### config.mk
export PLATFORM = asap7
export DESIGN_NAME = pipelined_divider_param
export DESIGN_NICKNAME = d
export VERILOG_FILES = /design/src/rtl/pipelined_divider_param.sv
export SDC_FILE = /design/constraint.sdc
export NUM_CORES = 2
export LEC_CHECK = 0
export ABC_AREA = 1
export BUFFER_PORTS_ARGS = -buffer_cell BUFx2_ASAP7_75t_R
export CORE_UTILIZATION = 60
export CORNER = BC
export CTS_CLUSTER_SIZE = 28
export DETAILED_ROUTE_END_ITERATION = 16
export PLACE_DENSITY = 0.9
export SYNTH_ARGS = -nofsm -noshare
export SYNTH_HDL_FRONTEND = slang
export SYNTH_SLANG_ARGS = --single-unit
### constraint.sdc
# times in ps, capacitances in fF
create_clock -name clk -period 690 [get_ports clk]
set_input_delay 34.5 -clock clk [delete_from_list [all_inputs] [get_ports clk]]
set_output_delay 34.5 -clock clk [all_outputs]
set_load 5 [all_outputs]
### src/rtl/pipelined_divider_param.sv
// Fully pipelined restoring divider: one operation per cycle and one result
// per cycle, in order. Operand width is W and the sideband tag is TAG_W bits.
// Stages: S0 (operand magnitudes and flags), S1..SW (one quotient bit each,
// MSB first), SO (sign fix and special cases, registered onto the outputs).
// The whole pipe advances on en = !out_valid || out_ready, otherwise it holds.
module pipelined_divider_param #(
  parameter int W     = 16,
  parameter int TAG_W = 8
) (
  input  logic             clk,
  input  logic             rst,
  input  logic             in_valid,
  output logic             in_ready,
  input  logic             in_signed,
  input  logic [W-1:0]     in_dividend,
  input  logic [W-1:0]     in_divisor,
  input  logic [TAG_W-1:0] in_tag,
  output logic             out_valid,
  input  logic             out_ready,
  output logic [W-1:0]     out_quotient,
  output logic [W-1:0]     out_remainder,
  output logic [TAG_W-1:0] out_tag,
  output logic             out_div_zero,
  output logic             out_overflow
);

  localparam logic [W-1:0] MOST_NEG = {1'b1, {(W-1){1'b0}}};
  localparam logic [W-1:0] ALL_ONES = {W{1'b1}};

  // Contents of one pipeline stage. rq holds remainder (upper half) and
  // quotient (lower half); the quotient half initially holds the dividend
  // magnitude and is shifted out one bit per iteration stage.
  typedef struct packed {
    logic             v;
    logic [2*W-1:0]   rq;
    logic [W-1:0]     dmag;
    logic             neg_q;
    logic             neg_r;
    logic             dz;
    logic             ov;
    logic [TAG_W-1:0] tag;
  } stage_t;

  logic   en;
  stage_t stage_q [0:W];

  assign en       = !out_valid || out_ready;
  assign in_ready = en;

  // ---------------------------------------------------------------------
  // S0: magnitudes, sign flags, special-case detection
  // ---------------------------------------------------------------------
  logic   dividend_neg;
  logic   divisor_neg;
  stage_t s0_next;
  stage_t s0_reg;

  // Build the S0 contents from the input operation.
  always_comb begin
    dividend_neg  = in_signed && in_dividend[W-1];
    divisor_neg   = in_signed && in_divisor[W-1];
    s0_next.v     = in_valid;
    s0_next.rq    = {{W{1'b0}}, (dividend_neg ? -in_dividend : in_dividend)};
    s0_next.dmag  = divisor_neg ? -in_divisor : in_divisor;
    s0_next.neg_q = dividend_neg ^ divisor_neg;
    s0_next.neg_r = dividend_neg;
    s0_next.dz    = (in_divisor == '0);
    s0_next.ov    = in_signed && (in_dividend == MOST_NEG) && (in_divisor == ALL_ONES);
    s0_next.tag   = in_tag;
  end

  // S0 register: cleared by reset, loaded whenever the pipe advances.
  always_ff @(posedge clk) begin
    if (rst) begin
      s0_reg <= '0;
    end else if (en) begin
      s0_reg <= s0_next;
    end
  end

  assign stage_q[0] = s0_reg;

  // ---------------------------------------------------------------------
  // S1..SW: restoring iterations, one quotient bit per stage
  // ---------------------------------------------------------------------
  for (genvar gi = 1; gi <= W; gi++) begin : g_iter
    stage_t     cur;
    stage_t     nxt;
    stage_t     iter_reg;
    logic [W:0] trial;

    // Shift {rem, quo} left and try subtracting the divisor. The trial uses
    // the W+1-bit shifted remainder, so the bit shifted out of the remainder
    // half takes part in the comparison.
    always_comb begin
      cur   = stage_q[gi-1];
      trial = cur.rq[2*W-1:W-1] - {1'b0, cur.dmag};
      nxt   = cur;
      if (!trial[W]) begin
        nxt.rq = {trial[W-1:0], cur.rq[W-2:0], 1'b1};
      end else begin
        nxt.rq = {cur.rq[2*W-2:0], 1'b0};
      end
    end

    // Iteration stage register.
    always_ff @(posedge clk) begin
      if (rst) begin
        iter_reg <= '0;
      end else if (en) begin
        iter_reg <= nxt;
      end
    end

    assign stage_q[gi] = iter_reg;
  end

  // ---------------------------------------------------------------------
  // SO: sign fix and special-case override
  // ---------------------------------------------------------------------
  logic [W-1:0] q_raw;
  logic [W-1:0] r_raw;
  logic [W-1:0] q_fix;
  logic [W-1:0] r_fix;

  // Apply result signs, then override for divide-by-zero and overflow.
  // With a zero divisor every trial succeeds, so the remainder half ends up
  // holding the dividend magnitude; re-applying the dividend sign restores
  // the original dividend bit pattern.
  always_comb begin
    q_raw = stage_q[W].rq[W-1:0];
    r_raw = stage_q[W].rq[2*W-1:W];
    q_fix = stage_q[W].neg_q ? -q_raw : q_raw;
    r_fix = stage_q[W].neg_r ? -r_raw : r_raw;
    if (stage_q[W].dz) begin
      q_fix = ALL_ONES;
    end else if (stage_q[W].ov) begin
      q_fix = MOST_NEG;
      r_fix = '0;
    end
  end

  // Output registers; they hold while a result waits for out_ready.
  always_ff @(posedge clk) begin
    if (rst) begin
      out_valid     <= 1'b0;
      out_quotient  <= '0;
      out_remainder <= '0;
      out_tag       <= '0;
      out_div_zero  <= 1'b0;
      out_overflow  <= 1'b0;
    end else if (en) begin
      out_valid     <= stage_q[W].v;
      out_quotient  <= q_fix;
      out_remainder <= r_fix;
      out_tag       <= stage_q[W].tag;
      out_div_zero  <= stage_q[W].dz;
      out_overflow  <= stage_q[W].ov;
    end
  end

endmodule

==> flow_metrics.py <==
metrics = {
    "status": {
        "status": "finished with violations",
        "violations": "max-slew violations",
    },
    "critical_path": {
        "end_kind": "register",
        "path_class": "reg -> reg",
        "cp_max_fo": 170,
        "arrival_ps": 491,
        "path_common_cell": "NOR2x2",
        "startpoint_type": "register",
        "crit_required_ps": 757,
        "path_buf_inv": 2,
        "cpMaxStageDelayCell": "NOR2x2",
        "max_stage_delay_ps": 64,
        "crit_chain": "NOR2x2, NOR2x2, BUFx6f, BUFx3, AO22x1",
        "crit_family": "buffers and inverters",
    },
    "clocking": {
        "clkLatencyLatePin_ps": 86,
        "clock-sinks": 1033,
        "h-tree-depth": 2,
        "clock-root-buffer": "BUFx8",
        "cts_setup_buffers": 0,
        "cts_tree": "built",
        "cts-resized-gates": 0,
        "numCtsBuffers": 48,
        "clockBufferDepth": 3,
        "clk_pin_slew_ps": 20,
    },
    "timing": {
        "tns_ps": 0,
        "clock.fmax_mhz": 2360,
        "hold_viol_final": 0,
        "rsz0062_at_grt": "no",
        "drv_slew": 73,
        "min_period_ps": 424,
        "final-setup-viol-count": 0,
        "max-slew-margin-rel_pct": -7.79,
        "fin_crit_sh_pct": 61.5,
        "fin_skew_ps": 14.3,
        "tightest_slew_ps": 345,
    },
    "power_and_ir_drop": {
        "power_frac_comb_pct": 54.3,
        "ir_worst_vdd_mv": 5.42,
        "switching_share_pct": 43.9,
        "p_leak_nw": 528,
        "powerDensity_nw_per_um2": 11300,
        "pwr-share-seq_pct": 29.1,
        "power_switching_mw": 4.27,
        "p_int_mw": 5.46,
        "power_frac_clock_pct": 16.6,
    },
    "drt": {
        "via_per_inst": 7.77,
        "wl_mm": 15.0,
        "num_vias": 53900,
        "drtPass1Iterations": 4,
        "drcViolationCount": 0,
        "wl_per_cell_um": 2.16,
        "antenna_left": 0,
        "drtIter0Drc": 1126,
    },
    "grt": {
        "grt_use_total_pct": 11.3,
        "grt_pass1_vias": 50100,
        "grt_pass1_wl_mm": 24.2,
        "grt-ovfl-total": 0,
        "grt_max_degree": 196,
    },
    "worst_hold_path": {
        "hold_path.class": "in -> reg",
    },
    "floorplan": {
        "start_util_pct": 60.2,
        "ioPinCount": 89,
        "num_rows": 138,
        "die_w_um": 39.3,
        "core_area_um2": 1390,
        "die_h_um": 39.3,
        "die_area_um2": 1550,
    },
    "logic_synthesis": {
        "yosysMostFrequentCell": "INVx1",
        "synth_nets": 6615,
        "synth_top_area_share_pct": 36.0,
        "synth-seq-area-share_pct": 36.0,
        "synth-warning-count": 1,
        "syn_avg_cell_area_um2": 0.128,
        "synth_common_cells": "1,223 x INVx1, 1,033 x DFFHQNx1, 704 x AOI21x1",
        "synth-seq-cells": 1033,
        "postSynthCellCount": 6555,
        "synth-main-ff-cell": "DFFHQNx1",
        "synth_top_cell_by_area": "DFFHQNx1",
        "yosys-top-cells-area": "DFFHQNx1 36%, AOI21x1 9.8%, AO22x1 9.6%, NAND2x1 6.5%, INVx1 6.4%",
        "async_flop_share_pct": 0,
        "synth_cell_types": 40,
        "syn_area_um2": 837,
    },
    "placement": {
        "io_buffers": 88,
        "globalplace.congestion": 0.599,
        "dp_hpwl_mm": 10.8,
    },
    "final_layout": {
        "final_core_util_pct": 62.2,
        "drive_above_1_share_pct": 14.6,
        "antennaDiodeCount": 0,
        "largest_register_ff_count": 884,
        "nets": 6614,
        "area_growth_pct": 3.25,
    },
    "job": {
        "maxCapViolCount": 0,
    },
}
worst paths after layout:
path                                             from                     end  slack [ps]  depth (start not counted)
worst min register to register  g_iter[7].iter_reg[9]   g_iter[8].iter_reg[9]          31                          1
worst max-delay path                        out_valid  g_iter[8].iter_reg[25]         266                          5
worst max register to register              out_valid  g_iter[8].iter_reg[25]         266                          5
worst min-delay path                   in_divisor[14]        g_iter[1].cur[9]           8                          6
placed cells by master, fill, tap and decap left out, drive strengths merged:
| cell type | synthesis | layout |
|---|---|---|
| AO32 | 10 | 10 |
| NOR3 | 27 | 27 |
| OR5 | 1 | 1 |
| DFFHQN | 1033 | 1033 |
| XOR2 | 282 | 282 |
| AO21 | 318 | 318 |
| OAI22 | 90 | 90 |
| XNOR2 | 103 | 103 |
| AOI22 | 14 | 14 |
| OA211 | 2 | 2 |
| NOR2 | 474 | 474 |
| AO22 | 613 | 613 |
| AND4 | 15 | 15 |
| MAJ | 3 | 3 |
| OA21 | 74 | 74 |
| OR2 | 4 | 4 |
| AND3 | 45 | 45 |
| AOI211 | 24 | 24 |
| BUF | 294 | 313 |
| OR3 | 4 | 4 |
| OAI21 | 396 | 396 |
| CKINVDC | 0 | 5 |
| OA22 | 46 | 46 |
| AOI21 | 704 | 704 |
| AND5 | 5 | 5 |
| NAND3 | 31 | 31 |
| FA | 15 | 15 |
| OR4 | 6 | 6 |
| NAND2 | 623 | 623 |
| AND2 | 69 | 69 |
| INV | 1230 | 1242 |
worst min-delay path, stage by stage:
cell     delay (ps)
BUFx2            10
BUFx2            12
BUFx2            15
INVx1            12
NAND2x1          15
OAI22x1           7
metal layers:
metal,global-route usage (%),wire (um)
M7,0.0213,3
M6,0,0
M4,1.39,1170
M2,26.0,5530
M5,1.46,270
M3,25.4,8020
through the flow:
| step | setup WS (ps) | hold WS, ps | instance area [um^2] | power (mW) | std cells |
|---|---|---|---|---|---|
| CTS | 302 | 0.265 | 864 | 9.71 | 6937 |
| floorplan | 430 | 33.4 | 837 | 7.87 | 6555 |
| finish | 266 | 8.43 | 864 | 9.73 | 6937 |
| global placement | 315 | 34.9 | 832 | 8.08 | 6718 |
| detailed placement | 315 | 34.5 | 832 | 8.15 | 6718 |
| global route | 271 | 0.522 | 864 | 10.0 | 6937 |
power groups by stage:
| stage | Sequential (mW) | Clock (mW) | Combinational [mW] |
|---|---|---|---|
| 2_1_floorplan | 2.88 | 0 | 4.99 |
| 3_3_place_gp | 2.91 | 0 | 5.16 |
| 3_5_place_dp | 2.92 | 0 | 5.23 |
| 4_1_cts | 2.84 | 1.61 | 5.26 |
| 5_1_grt | 2.84 | 1.67 | 5.50 |
| 6_report | 2.83 | 1.61 | 5.29 |
final cells by class:
type                            instances  area [um^2]
Sequential cell                      1033          301
Clock inverter                         17         3.02
Inverter                             1230         54.0
Timing Repair Buffer                  243         18.7
Fill cell                            5921          526
Clock buffer                           70         19.1
Multi-Input combinational cell       3998          458
Tap cell                              346         10.1
what timing repair did:
action | CTS | global route
endpoints found under the setup margin | 0 | 0
hold endpoints to repair | 67 | 0
hold buffers | 132 | 0
logic make-up (layout without fill, tap and decap cells):
kind of cell / Yosys count / in the layout / share of synthesized area (%)
compound gates: 2291 / 2291 / 32.4
xor+xnor: 385 / 385 / 7.38
fa+ha+maj: 18 / 18 / 0.413
buf+inv: 1524 / 1560 / 9.30
flops: 1033 / 1033 / 36.0
simple gates: 1304 / 1304 / 14.5
No activity file was read; power rests on OpenSTA's default activity.
